### src/rtl/alu_muldiv_ctl.sv
// EX-stage HI/LO unit: decodes MULT/MULTU/DIV/DIVU/MTHI/MTLO/MFHI/MFLO and
// runs an iterative 1-bit/cycle multiplier and restoring divider.
// Ports: i_clk, i_rst_n (async, active-low), i_valid, i_alu_op, i_opcode,
// i_funct, i_rs, i_rt, i_flush in; o_busy, o_done, o_hi, o_lo, o_mf_data out.
// Optional macro MULACC_EN adds SPECIAL2 MADD/MADDU/MSUB/MSUBU.
module alu_muldiv_ctl #(
  parameter int NB_DATA      = 32,
  parameter int BITS_FUNCT   = 6,
  parameter int BITS_ALU_CTL = 2,
  parameter int NB_CNT       = $clog2(NB_DATA) + 1
) (
  input  logic                    i_clk,
  input  logic                    i_rst_n,
  input  logic                    i_valid,
  input  logic [BITS_ALU_CTL-1:0] i_alu_op,
  input  logic [BITS_FUNCT-1:0]   i_opcode,
  input  logic [BITS_FUNCT-1:0]   i_funct,
  input  logic [NB_DATA-1:0]      i_rs,
  input  logic [NB_DATA-1:0]      i_rt,
  input  logic                    i_flush,
  output logic                    o_busy,
  output logic                    o_done,
  output logic [NB_DATA-1:0]      o_hi,
  output logic [NB_DATA-1:0]      o_lo,
  output logic [NB_DATA-1:0]      o_mf_data
);

  localparam int N = NB_DATA;
  localparam logic [BITS_FUNCT-1:0] F_MFHI  = BITS_FUNCT'(6'b010000);
  localparam logic [BITS_FUNCT-1:0] F_MTHI  = BITS_FUNCT'(6'b010001);
  localparam logic [BITS_FUNCT-1:0] F_MFLO  = BITS_FUNCT'(6'b010010);
  localparam logic [BITS_FUNCT-1:0] F_MTLO  = BITS_FUNCT'(6'b010011);
  localparam logic [BITS_FUNCT-1:0] F_MULT  = BITS_FUNCT'(6'b011000);
  localparam logic [BITS_FUNCT-1:0] F_MULTU = BITS_FUNCT'(6'b011001);
  localparam logic [BITS_FUNCT-1:0] F_DIV   = BITS_FUNCT'(6'b011010);
  localparam logic [BITS_FUNCT-1:0] F_DIVU  = BITS_FUNCT'(6'b011011);
  localparam logic [BITS_FUNCT-1:0] OP_SPEC = '0;
  localparam logic [BITS_ALU_CTL-1:0] ALU_R = BITS_ALU_CTL'(2'b10);
  localparam logic [NB_CNT-1:0] LAST = NB_CNT'(NB_DATA - 1);

  typedef enum logic [1:0] {IDLE, RUN, FIX} state_t;

  state_t              state;
  logic [NB_CNT-1:0]   cnt;
  logic [N-1:0]        a_reg, b_reg, hi, lo;
  logic [2*N-1:0]      pa;
  logic                neg_res, neg_rem, dz;
  logic                is_div, is_mac, is_sub, done;

  logic rtype, go, acc_r, acc_s2;
  logic do_mthi, do_mtlo, do_mul, do_div;
  logic do_mac, mac_sub;

  assign rtype = (i_alu_op == ALU_R) & (i_opcode == OP_SPEC);
  assign go    = i_valid & (state == IDLE) & ~i_flush;
  assign acc_r = go & rtype;
`ifdef MULACC_EN
  assign acc_s2 = go & (i_opcode == BITS_FUNCT'(6'b011100));
`else
  assign acc_s2 = 1'b0;
`endif

  always_comb begin
    do_mthi = 1'b0;
    do_mtlo = 1'b0;
    do_mul  = 1'b0;
    do_div  = 1'b0;
    do_mac  = 1'b0;
    mac_sub = 1'b0;
    if (acc_r) begin
      unique case (1'b1)
        i_funct == F_MTHI:  do_mthi = 1'b1;
        i_funct == F_MTLO:  do_mtlo = 1'b1;
        i_funct == F_MULT,
        i_funct == F_MULTU: do_mul  = 1'b1;
        i_funct == F_DIV,
        i_funct == F_DIVU:  do_div  = 1'b1;
        default: ;
      endcase
    end
`ifdef MULACC_EN
    if (acc_s2) begin
      unique case (1'b1)
        i_funct == BITS_FUNCT'(6'b000000),
        i_funct == BITS_FUNCT'(6'b000001): do_mac = 1'b1;
        i_funct == BITS_FUNCT'(6'b000100),
        i_funct == BITS_FUNCT'(6'b000101): begin
          do_mac  = 1'b1;
          mac_sub = 1'b1;
        end
        default: ;
      endcase
    end
`endif
  end

  // Signed variants all have funct[0] == 0 (MULT, DIV, MADD, MSUB).
  logic         sgn, a_neg, b_neg;
  logic [N-1:0] a_abs, b_abs;
  assign sgn   = ~i_funct[0];
  assign a_neg = sgn & i_rs[N-1];
  assign b_neg = sgn & i_rt[N-1];
  assign a_abs = a_neg ? -i_rs : i_rs;
  assign b_abs = b_neg ? -i_rt : i_rt;

  // Shift-add: low half holds the multiplier, consumed LSB first.
  logic [N:0]     msum;
  logic [2*N-1:0] mnext;
  assign msum  = {1'b0, pa[2*N-1:N]} + (pa[0] ? {1'b0, a_reg} : '0);
  assign mnext = {msum, pa[N-1:1]};

  // Restoring divide: {remainder, quotient} shifts left one bit per step.
  logic [N:0]     rsh, diff;
  logic [2*N-1:0] dnext;
  assign rsh   = {pa[2*N-1:N], pa[N-1]};
  assign diff  = rsh - {1'b0, b_reg};
  assign dnext = diff[N] ? {rsh[N-1:0], pa[N-2:0], 1'b0}
                         : {diff[N-1:0], pa[N-2:0], 1'b1};

  logic [2*N-1:0] prod, mac_res;
  logic [N-1:0]   quo, rem;
  assign prod = neg_res ? -pa : pa;
  assign quo  = pa[N-1:0];
  assign rem  = pa[2*N-1:N];
  assign mac_res = is_sub ? ({hi, lo} - prod) : ({hi, lo} + prod);

  always_ff @(posedge i_clk or negedge i_rst_n) begin
    if (!i_rst_n) begin
      state   <= IDLE;
      cnt     <= '0;
      a_reg   <= '0;
      b_reg   <= '0;
      pa      <= '0;
      hi      <= '0;
      lo      <= '0;
      neg_res <= 1'b0;
      neg_rem <= 1'b0;
      dz      <= 1'b0;
      is_div  <= 1'b0;
      is_mac  <= 1'b0;
      is_sub  <= 1'b0;
      done    <= 1'b0;
    end else begin
      done <= 1'b0;
      if (i_flush) begin
        state <= IDLE;
      end else begin
        unique case (state)
          IDLE: begin
            if (do_mthi) hi <= i_rs;
            if (do_mtlo) lo <= i_rs;
            if (do_mul | do_div | do_mac) begin
              state   <= RUN;
              cnt     <= '0;
              a_reg   <= a_abs;
              b_reg   <= b_abs;
              pa      <= do_div ? {{N{1'b0}}, a_abs}
                                : {{N{1'b0}}, b_abs};
              neg_res <= a_neg ^ b_neg;
              neg_rem <= a_neg;
              dz      <= do_div & (i_rt == '0);
              is_div  <= do_div;
              is_mac  <= do_mac;
              is_sub  <= mac_sub;
            end
          end
          RUN: begin
            pa <= is_div ? dnext : mnext;
            if (cnt == LAST) state <= FIX;
            else             cnt   <= cnt + 1'b1;
          end
          FIX: begin
            state <= IDLE;
            done  <= 1'b1;
            if (is_div && dz) begin
              hi <= neg_rem ? -a_reg : a_reg;
              lo <= '1;
            end else if (is_div) begin
              hi <= neg_rem ? -rem : rem;
              lo <= neg_res ? -quo : quo;
            end else if (is_mac) begin
              {hi, lo} <= mac_res;
            end else begin
              {hi, lo} <= prod;
            end
          end
          default: state <= IDLE;
        endcase
      end
    end
  end

  assign o_busy = (state != IDLE);
  assign o_done = done;
  assign o_hi   = hi;
  assign o_lo   = lo;

  always_comb begin
    o_mf_data = '0;
    if (rtype && i_funct == F_MFHI) o_mf_data = hi;
    if (rtype && i_funct == F_MFLO) o_mf_data = lo;
  end

endmodule

### config.mk
export PLATFORM = asap7
export DESIGN_NAME = alu_muldiv_ctl
export DESIGN_NICKNAME = d
export VERILOG_FILES = /design/src/rtl/alu_muldiv_ctl.sv
export SDC_FILE = /design/constraint.sdc
export NUM_CORES = 1
export LEC_CHECK = 0
export ABC_AREA = 1
export BUFFER_PORTS_ARGS = -buffer_cell BUFx2_ASAP7_75t_R
export CORE_MARGIN = 0.75
export CORE_UTILIZATION = 31
export CORNER = BC
export DETAILED_ROUTE_END_ITERATION = 7
export SLEW_MARGIN = 20
export SYNTH_ARGS = -nofsm -noshare
export SYNTH_HDL_FRONTEND = slang
export SYNTH_SLANG_ARGS = --single-unit
### constraint.sdc
# times in ps, capacitances in fF
create_clock -name i_clk -period 547 [get_ports i_clk]
set_clock_uncertainty 5 [all_clocks]
set_input_delay 109.4 -clock i_clk [delete_from_list [all_inputs] [get_ports i_clk]]
set_output_delay 109.4 -clock i_clk [all_outputs]
set_load 2 [all_outputs]
Yosys cells after proc, flatten, opt, wreduce, memory -nomap -nowiden. Cells that the tools add are included. W data, S select, Z words.

Flip-flop bits (word level): 205. Output and inout bits: 98. Word-level logic and storage cells: 106. Bits of input ports: 82.

Reduce and logical (&&, ||, !) cells: 17. Equality and inequality tests: 18. Mux-type cells: 39. Bitwise logic cells: 11. $add $sub $neg: 9.

Operators by type and width (count): $mux W32 (15); $mux W64 (4); $neg A32 Y32 (5); $pmux W32 S2 (2); $pmux W64 S2 (1); $neg A64 Y64 (1); $eq A6 B5 Y1 const B (9); $add A32 B32 Y33 (1); $sub A33 B32 Y33 (1); $logic_not A32 Y1 (1); $mux W6 (2); $pmux W6 S2 (1); $reduce_and A3 Y1 (4); $mux W1 (10); $and A1 B1 Y1 (7); $add A6 B1 Y6 const B (1); $logic_not A6 Y1 (1); $mux W2 (3); $ne A2 B2 Y1 const B (3); $reduce_bool A2 Y1 (3); $eq A2 B2 Y1 const B (2); $pmux W2 S2 (1); $reduce_and A4 Y1 (1); $reduce_or A2 Y1 (2); other kinds (10) (13).

Longest topological paths before layout. Gate-level depths: netlist (run 1).

Depth after elaboration: 9. Depth in mapped cells: 17. Mapped depth without buffers: 15.

Worst setup path after synthesis (run 1). Ideal clock, no wire load.

Kind: input to output. Start point: input port i_funct[0]. End point: output port o_mf_data[10]. Stages: 6. Path buffers: 2. Arrival: 239.8 ps. Path slack: 192.8 ps. Data required time: 432.6 ps. Cells stage by stage: BUFx2 > INVx1 > AND5x1 > AND2x2 > BUFx2 > AO32x1.

Word-level cells in the longest chain between the ends: 4. Elaborated cells between the ends (all ways): 6. Those cells by class: 2 x eq/ne; 2 x mux; 2 x reduce/logical.

RTL lines: start: declaration (RTL line 17) `input logic [BITS_FUNCT-1:0] i_funct,`; $eq A6 B5 Y1 (RTL line 200) `if (rtype && i_funct == F_MFHI) o_mf_data = hi;`; $logic_and A1 B1 Y1 (RTL line 200); $mux W32 (RTL line 200); $mux W32 * (RTL line 201) `if (rtype && i_funct == F_MFLO) o_mf_data = lo;`; end: declaration (RTL line 25) `output logic [NB_DATA-1:0] o_mf_data`.

Every way passes the cells marked *; elsewhere a longest branch is shown, timed or not.

Final worst setup path (run 1).
Start point: register pa[31]. End point: register pa[32].

Word-level cells in the longest chain between the ends: 4.

RTL lines: start: declaration (RTL line 46) `logic [2*N-1:0] pa;`; start signal: assignment (RTL line 157) `pa <= do_div ? {{N{1'b0}}, a_abs}`; start signal: assignment (RTL line 168) `pa <= is_div ? dnext : mnext;`; $sub A33 B32 Y33 (RTL line 116) `assign diff = rsh - {1'b0, b_reg};`; $mux W64 * (RTL line 117) `assign dnext = diff[N] ? {rsh[N-1:0], pa[N-2:0], 1'b0}`; $mux W64 * (RTL line 168); $pmux W64 S2 * (RTL line 148) `unique case (state)`.

Marked as above. A chain may end at the register's enable or synchronous reset.

==> results_dict.tcl, run 1 <==
set metrics [dict create \
    cts_tree "built" \
    clock_path_buffers 3 \
    pre_cts_ws_ps 136.8 \
    post-dp-hpwl_mm 9.553 \
    top_register "pa" \
    ant_nets 0 \
    grt_overflow 0 \
    via_per_inst 7.902 \
    grt_pass1_vias 25647 \
    multi_input_area_sq_um 259.9 \
    outcome "finished clean" \
    setup_tns_ps 0 \
    place_inst 3867 \
    ctsRootBufferMaster "BUFx8" \
    htree_levels 1 \
    worst_hold_path_type "flop to flop" \
    fp.coreArea_sq_mm 0.001198 \
    fillers 5849 \
    synth_most_common_cell "INVx1" \
    place.gp.congestion 0.6361 \
    synth_seq_area_share 0.2084 \
    cts_resized 0 \
    rows 128 \
    rsz0062_at_grt "no" \
    via_count 30753 \
    slew_headroom 0.2813 \
    drt-initial-drc-count 670 \
    crit_fanout 26 \
    numClockSinks 205 \
    required_ps 591 \
    p_leak_nw 255.8 \
    design_area_sq_um 398.2 \
    whs_ps 34.37 \
    peakVddDrop_mv 2.006 \
    fmax_ghz 2.404 \
    hold_violations 0 \
    dieArea_sq_mm 0.001309 \
    layout_min_cycle_time_ps 416.0 \
    min_period_over_period 0.7604 \
    cts_setup_buffers 0 \
    synth-seq-cells 205 \
    start_kind "flop" \
    synth-main-ff-cell "DFFASRHQNx1" \
    die_x_microns 36.18 \
    grt_max_degree 95 \
    diodes 0 \
    netlist_area_sq_um 372.8 \
    ys_top_cells_by_area "DFFASRHQNx1, NAND2x1, NOR2x1" \
    io_buffer_count 179 \
    power.density_mw_per_mm2 2702 \
    syn_area_per_cell_sq_um 0.1121 \
    synth.largest_area_cell "DFFASRHQNx1" \
    grt_usage 0.1047 \
    wl_mm 11.81 \
    postPlaceCellArea_sq_um 391.8 \
    yosys_warnings 1 \
    post-route-util 0.3323 \
    cp.arrival_ps 460 \
    maxSlewViolCount 0 \
    worst_slack_ps 131.0 \
    start_util 0.3112 \
    instances_no_fill 3892 \
    syn2layout_area_growth_pct 6.797 \
    power_mw 1.076 \
    seqCellArea_sq_um 77.71 \
    dieHeight_microns 36.18 \
    drc_errors 0 \
    setup_violations 0 \
    critPathCaptureType "flop" \
    dr.pass1.iters 5 \
    maxCapViolations 0 \
    grt_pass1_wl_mm 16.56 \
    synthCells 3326 \
    largest_reg_flops 64 \
    cts_hold_buf 0 \
    synth_common_cells "INVx1, NAND2x1, NOR2x1" \
    tightest_slew_ps 230.0 \
    final_layout_size_suffix_gt1_frac 0.2148 \
    avgRoutedWirePerCell_microns 3.033 \
    ys_types 42 \
    fin_nets 3648 \
    synthArstFlopShare 1.000 \
    io_pins 180 \
    path_clk_slew_ps 14 \
    cts_buffers 14 \
    path_class "flop to flop" \
    synth_top_area_frac 0.2084 \
    clk_latency_ps 69 \
]
## worst max-delay path, cell delays in order, from the launching register on
cell and delay (ps):
DFFASRHQNx1 64, INVx1 32, NOR2x1 20, FAx1 17, INVx1 21, NOR3x1 21, OAI21x1 13, AOI21x1 14
OAI21x1 23, NAND3x1 11, NAND2x1 51, BUFx3 44, AO21x1 21, NOR2x1 10, OAI21x1 9
## layer usage
| layer | up-vias | wire length (microns) | track usage |
|---|---|---|---|
| M6 | 0 | 0 | 0 |
| M1 | 11060 | - | - |
| M5 | 0 | 294 | 0.01764 |
| M7 | - | 0 | 0 |
| M3 | 2132 | 5837 | 0.2173 |
| M2 | 17323 | 4452 | 0.2515 |
| M4 | 238 | 1220 | 0.02022 |
## worst paths after layout
check	from	end	slack [ps]	depth (start not counted)
setup / recovery	pa[31]$_DFFE_PN0P_	pa[32]$_DFFE_PN0P_	131	14
hold / removal	cnt[2]$_DFFE_PN0P_	cnt[2]$_DFFE_PN0P_	34	1
setup reg to reg	pa[31]$_DFFE_PN0P_	pa[32]$_DFFE_PN0P_	131	14
hold reg to reg	cnt[2]$_DFFE_PN0P_	cnt[2]$_DFFE_PN0P_	34	1
max in group asynchronous	i_rst_n	pa[63]$_DFFE_PN0P_	356	3
min in group asynchronous	i_rst_n	o_lo[2]$_DFFE_PN0P_	47	1
## cell type report
class	count	share of cell area
clock buffers	16	0.01080
clock inverters	7	0.003479
inverters	435	0.04848
multi-input cells	2486	0.6526
flip-flops and latches	205	0.1952
well taps	321	0.02351
tie cells	205	0.02252
repair buffers	217	0.04339
## power by group
part           switching [mW]  internal, mW  leakage (nW)  total [mW]
Combinational           0.137        0.0811           228       0.218
Sequential             0.0109         0.376          22.7       0.387
Clock                   0.239         0.231          4.90       0.470
Total                   0.387         0.689           256        1.08
## logic make-up (layout without fill, tap and decap cells)
kind of cell | count (synthesis) | after routing | share of synthesized area
other | 1 | 205 | 0.0001173
xor gates and xnor gates | 179 | 179 | 0.07724
DFF | 205 | 205 | 0.2084
buffers and inverters | 634 | 675 | 0.09487
and+or+nand+nor | 1239 | 1239 | 0.3090
adders and majority gates | 2 | 2 | 0.001095
AOI/OAI and AO/OA | 1066 | 1066 | 0.3092
## cells in the final DEF (no fill, tap or decap), types with 6 or more instances in the layout
cell	count
OA21x2	101
NOR3x1	20
NAND2x2	9
NOR2x2	6
NOR2x1	404
AND4x1	30
XNOR2x2	38
AND3x1	93
AOI22x1	13
OA22x2	19
INVx2	19
AO21x1	319
NAND2x1	411
DFFASRHQNx1	205
BUFx3	29
TIEHIx1	205
AND2x2	190
BUFx6f	7
AO32x1	35
XOR2x2	135
BUFx2	179
INVx1	416
OR4x1	10
AOI211x1	7
NAND3x1	54
AOI21x1	272
OAI21x1	287
BUFx16f	13
(Power assumes the default switching activity.)
==> inputs of run 2 (changes only) <==
--- a/config.mk
+++ b/config.mk
@@ -5,7 +5,7 @@
 export SDC_FILE = /design/constraint.sdc
 export NUM_CORES = 1
 export LEC_CHECK = 0
-export ABC_AREA = 1
+export ABC_AREA = 0
 export BUFFER_PORTS_ARGS = -buffer_cell BUFx2_ASAP7_75t_R
 export CORE_MARGIN = 0.75
 export CORE_UTILIZATION = 31
==> constraint.sdc (replaced) <==
# times in ps, capacitances in fF
create_clock -name i_clk -period 415 [get_ports i_clk]
set_clock_uncertainty 5 [all_clocks]
set_input_delay 83 -clock i_clk [delete_from_list [all_inputs] [get_ports i_clk]]
set_output_delay 83 -clock i_clk [all_outputs]
set_load 2 [all_outputs]
==> run 2 against run 1 <==
Effect of this change: fmax is 4.9% higher; sequential share of layout area grew 3.5 points; final area shrank 15%; combinational power up 16%; critical path depth shrank 2; synthesized area is 18% lower; via count is 16% lower; critical path type unchanged; clock power rose by 44%; count of clock-buffer cells in the layout rose by 4; sequential power grew 45%; register-to-register slack lost 110 ps.
==> results_dict.tcl, run 2 <==
set metrics [dict create \
    layout_common_cells "AO21x1, DFFASRHQNx1, TIEHIx1" \
    diodes 0 \
    synth_seq_area_share 0.2528 \
    synth-main-ff-cell "DFFASRHQNx1" \
    top_register "pa" \
    via_count 25790 \
    internal_power_mw 1.024 \
    maxSlewViolCount 0 \
    grt_overflow 0 \
    grt_pass1_vias 21161 \
    worst_hold_path_type "input pin to async pin" \
    synthArstFlopShare 1.000 \
    cts_resized 0 \
    wl_mm 9.724 \
    fmax_ghz 2.523 \
    start_util 0.3118 \
    io_buffer_count 179 \
    place.gp.congestion 0.6156 \
    final_layout_size_suffix_gt1_frac 0.4216 \
    cts_buffers 14 \
    layout_min_cycle_time_ps 396.4 \
    pwr-share-comb 0.169 \
    tightest_slew_ps 201.6 \
    p_leak_nw 235.8 \
    synthSimpleGateAreaFrac 0.2052 \
    clk_latency_ps 69 \
    min_period_over_period 0.9551 \
    fillers 4940 \
    ys_types 52 \
    largest_reg_flops 64 \
    numClockSinks 205 \
    cp.arrival_ps 441 \
    rows 116 \
    yosys_warnings 1 \
    clockPowerShare 0.453 \
    synth-seq-cells 205 \
    multi_input_area_sq_um 205.8 \
    seqCellArea_sq_um 77.71 \
    m2Wirelength_mm 3.832 \
    routed-wl-m3_mm 4.318 \
    drt-initial-drc-count 676 \
    power.density_mw_per_mm2 4412 \
    setup_violations 0 \
    start_kind "flop" \
    cts_setup_buffers 0 \
    synth_top_area_frac 0.2528 \
    design_area_sq_um 338.2 \
    maxCapViolations 0 \
    grt_usage 0.1032 \
    syn_area_per_cell_sq_um 0.1251 \
    seq_power_share 0.377 \
    synthCells 2457 \
    required_ps 460 \
    startpoint "pa[0]$_DFFE_PN0P_" \
    critPathCaptureType "flop" \
    outcome "finished clean" \
    netlist_area_sq_um 307.4 \
    clock_path_buffers 3 \
    die_x_microns 32.99 \
    cts_tree "built" \
    hold_violations 0 \
    post-dp-hpwl_mm 7.644 \
    synthAdderAreaFrac 0.02139 \
    synth_common_cells "AO21x1, DFFASRHQNx1, XNOR2x2" \
    htree_levels 1 \
    dr.pass1.iters 4 \
    synth_most_common_cell "AO21x1" \
    peakVddDrop_mv 3.491 \
    avgRoutedWirePerCell_microns 3.191 \
    path_clk_slew_ps 13 \
    setup_tns_ps 0 \
    io_pins 180 \
    synth_compound_area_frac 0.2938 \
    postPlaceCellArea_sq_um 331.9 \
    slew_headroom 0.3700 \
    ctsRootBufferMaster "BUFx8" \
    crit_fanout 42 \
    synth.largest_area_cell "DFFASRHQNx1" \
    layout_commonest_cell "AO21x1" \
    synthXorXnorAreaFrac 0.1486 \
    worst_slack_ps 18.63 \
    synth_comb_area_leader "compound AO/OA/AOI/OAI gates" \
    cts_hold_buf 0 \
    grt_max_degree 71 \
    p_switching_mw 0.4678 \
    via_per_inst 8.464 \
    wl_m4_mm 1.313 \
    dieHeight_microns 32.99 \
    syn2layout_area_growth_pct 9.987 \
    ant_nets 0 \
    path_class "flop to flop" \
    p_sw_frac 0.3136 \
    dieArea_sq_mm 0.001088 \
    grt_pass1_wl_mm 13.68 \
    fin_nets 2832 \
    rsz0062_at_grt "no" \
    ys_top_cells_by_area "DFFASRHQNx1, XNOR2x2, AO21x1" \
    fp.coreArea_sq_um 986.0 \
    drc_errors 0 \
    pre_cts_ws_ps 19.65 \
    r2r-start "pa[0]$_DFFE_PN0P_" \
]
run 2: cell types whose count changed after synthesis, moves of 85 or more:
cell | previous run | this run
XNOR2x2 | 38 | 199
OA211x2 | 1 | 98
AOI21x1 | 272 | 42
OR3x1 | 5 | 90
INVx1 | 417 | 186
NOR2x1 | 406 | 68
OAI21x1 | 287 | 47
NAND2x1 | 411 | 136
run 2: power groups by stage:
stage / combinational [mW] / clock [mW] / sequential [mW]
6_report: 0.252 / 0.676 / 0.563
5_1_grt: 0.262 / 0.703 / 0.564
4_1_cts: 0.250 / 0.679 / 0.564
3_5_place_dp: 0.249 / 0 / 0.577
3_3_place_gp: 0.249 / 0 / 0.577
2_1_floorplan: 0.158 / 0 / 0.572
run 2: layout make-up:
| cell class | count | share of cell area |
|---|---|---|
| multi-input combinational | 1856 | 0.6087 |
| clock inverter | 4 | 0.001811 |
| timing repair buffer | 274 | 0.06722 |
| tap | 291 | 0.02509 |
| clock buffer | 20 | 0.01574 |
| tie | 205 | 0.02652 |
| sequential | 205 | 0.2298 |
| inverter | 192 | 0.02514 |
run 2: final timing paths:
path	depth (start not counted)	slack, ps	endpoint
min	1	25	b_reg[9]$_DFFE_PN0P_
min in group i_clk	2	35	a_reg[0]$_DFFE_PN0P_
max in group asynchronous	2	275	o_hi[31]$_DFFE_PN0P_
min reg2reg	1	39	o_lo[8]$_DFFE_PN0P_
max	12	19	pa[60]$_DFFE_PN0P_
max reg2reg	12	19	pa[60]$_DFFE_PN0P_
run 2: routing by layer:
layer,part of all wire,vias up,track usage
M6,0.00031,0,0
M7,0,-,0
M4,0.14,206,0.03396
M3,0.44,2028,0.1910
M5,0.026,2,0.01474
M1,-,8937,-
M2,0.39,14617,0.2656
run 2: through the flow:
step | hold WS (ps) | std cells | power [mW] | util
finish | 25.37 | 3047 | 1.492 | 0.3430
global route | 24.83 | 3047 | 1.528 | 0.3430
CTS | 28.91 | 3046 | 1.492 | 0.3426
detailed placement | 38.89 | 3022 | 0.8260 | 0.3366
global placement | 38.79 | 3022 | 0.8257 | 0.3366
floorplan | 35.77 | 2661 | 0.7300 | -
run 2: cell families (layout without fill, tap and decap cells):
| family | after synthesis | after routing |
|---|---|---|
| compound gates | 827 | 827 |
| xor+xnor | 283 | 283 |
| buf+inv | 395 | 490 |
| other cells | 1 | 205 |
| flops | 205 | 205 |
| fa+ha+maj | 49 | 49 |
| simple gates | 697 | 697 |
run 2: critical path, stage by stage (launching register included):
cell and delay [ps]:
DFFASRHQNx1 48, BUFx6f 23, BUFx6f 34, NOR2x1 22, XNOR2x2 30, AO32x1 29
NAND2x1 17, OA222x2 27, OAI21x1 12, AO21x1 24, AO21x1 18, XOR2x2 25
AO222x2 17
==> inputs of run 3 (changes only) <==
--- a/config.mk
+++ b/config.mk
@@ -11,6 +11,7 @@
 export CORE_UTILIZATION = 31
 export CORNER = BC
 export DETAILED_ROUTE_END_ITERATION = 7
+export PLACE_DENSITY = 0.48
 export SLEW_MARGIN = 20
 export SYNTH_ARGS = -nofsm -noshare
 export SYNTH_HDL_FRONTEND = slang
==> run 3 against run 2 <==
Effect of this change: sequential power barely moved; first-iteration DRC count fell by 9.9%; via count rose by 0.75%; critical path type unchanged.
==> results_dict.tcl, run 3 (synthesis results as in run 2) <==
set metrics [dict create \
    setup_tns_ps 0 \
    critPathTopFamily "simple AND/OR/NAND/NOR gates" \
    place.gp.congestion 0.6083 \
    grt_overflow 0 \
    cts_hold_buf 0 \
    p_leak_nw 237.0 \
    place_inst 3036 \
    clock_path_buffers 3 \
    fmax_ghz 2.533 \
    slew_headroom 0.3737 \
    worst_hold_path_type "input pin to async pin" \
    drc_errors 0 \
    htree_levels 1 \
    peakVddDrop_mv 3.327 \
    path_clk_slew_ps 15 \
    critical_path_depth 11 \
    hold_violations 0 \
    via_count 25984 \
    ctsRootBufferMaster "BUFx8" \
    diodes 0 \
    cts_buffers 14 \
    wl_mm 10.80 \
    top_register "pa" \
    critPathCaptureType "flop" \
    layout_common_cells "AO21x1, DFFASRHQNx1, TIEHIx1" \
    layout_commonest_cell "AO21x1" \
    cp.arrival_ps 449 \
    crit_top_cell "AO21x1" \
    syn2layout_area_growth_pct 10.18 \
    rsz0062_at_grt "no" \
    critical-path-slowest-cell "DFFASRHQNx1" \
    r2r-end "o_hi[21]$_DFFE_PN0P_" \
    post-dp-hpwl_mm 8.556 \
    instances_no_fill 3061 \
    dr.pass1.iters 4 \
    layout_min_cycle_time_ps 394.7 \
    required_ps 469 \
    outcome "finished clean" \
    grt_pass1_wl_mm 15.01 \
    cts_resized 0 \
    r2r_cells 11 \
    cts_tree "built" \
    power.density_mw_per_mm2 4330 \
    rows 116 \
    maxSlewViolCount 0 \
    avgRoutedWirePerCell_microns 3.527 \
    grt_max_degree 63 \
    start_util 0.3118 \
    largest_reg_flops 64 \
    io_pins 180 \
    path_class "flop to flop" \
    dieHeight_microns 32.99 \
    tightest_slew_ps 200.4 \
    fp.coreArea_sq_um 986.0 \
    drt-initial-drc-count 609 \
    ant_nets 0 \
    die_x_microns 32.99 \
    io_buffer_count 179 \
    crit_buf_inv 0 \
    maxCapViolations 0 \
    fin_nets 2846 \
    r2r-start "pa[0]$_DFFE_PN0P_" \
    crit_chain "AND5x1, AND5x1, AND4x1, AND3x1, AND2x2, AO21x1, AO21x1, XNOR2x2, AO21x1, OA211x2, AO21x1" \
    dieArea_sq_mm 0.001088 \
    final_layout_size_suffix_gt1_frac 0.4245 \
    setup_violations 0 \
    crit_fanout 8 \
    clk_latency_ps 68 \
    grt_usage 0.1152 \
    via_per_inst 8.489 \
    numClockSinks 205 \
    start_kind "flop" \
    cts_setup_buffers 0 \
    timing.critical_path.slowest_cell_delay_ps 64 \
    min_period_over_period 0.9511 \
    ff2ff_setup_slack_ps 20 \
    grt_pass1_vias 22235 \
]
run 3: worst max path at each step:
stage	from	to	slack [ps]
after floorplan	pa[0]$_DFFE_PN0P_	pa[61]$_DFFE_PN0P_	0.9
after global placement	i_rt[0]	pa[30]$_DFFE_PN0P_	23
after detailed placement	i_rt[0]	pa[30]$_DFFE_PN0P_	21
after CTS	i_opcode[3]	o_mf_data[3]	28
after global routing	pa[0]$_DFFE_PN0P_	o_hi[21]$_DFFE_PN0P_	19
final	pa[0]$_DFFE_PN0P_	o_hi[21]$_DFFE_PN0P_	20
run 3: per-stage QoR:
stage,hold WS (ps),setup slack (ps),cell area (sq um),power [mW],utilization
after detailed placement,37.98,21.37,333.0,0.8323,0.3377
after global placement,37.88,23.18,333.0,0.8322,0.3377
final,18.43,20.29,338.8,1.467,0.3436
after global routing,17.98,18.99,338.8,1.504,0.3436
after CTS,28.94,27.61,338.4,1.474,0.3432
after floorplan,35.77,0.8557,316.6,0.7300,-
run 3: layout make-up:
class,instances,area [sq um]
flip-flops and latches,205,77.71
fillers,4918,647.3
multi-input cells,1856,205.8
well taps,291,8.486
tie cells,205,8.967
repair buffers,288,23.84
clock buffers,20,5.103
clock inverters,4,0.3208
inverters,192,8.500
run 3: per-layer routing:
| layer | routed length [microns] | up-vias | GRT usage |
|---|---|---|---|
| M7 | 4 | - | 0 |
| M6 | 0 | 2 | 0 |
| M5 | 239 | 2 | 0.01349 |
| M4 | 1146 | 177 | 0.03716 |
| M3 | 5150 | 1725 | 0.2329 |
| M2 | 4255 | 15111 | 0.2762 |
| M1 | - | 8967 | - |
run 3: power by group:
group	internal [mW]	switching, mW	total [mW]
sequential	0.546	0.0184	0.564
clock	0.345	0.301	0.646
combinational	0.112	0.145	0.257
total	1.00	0.464	1.47
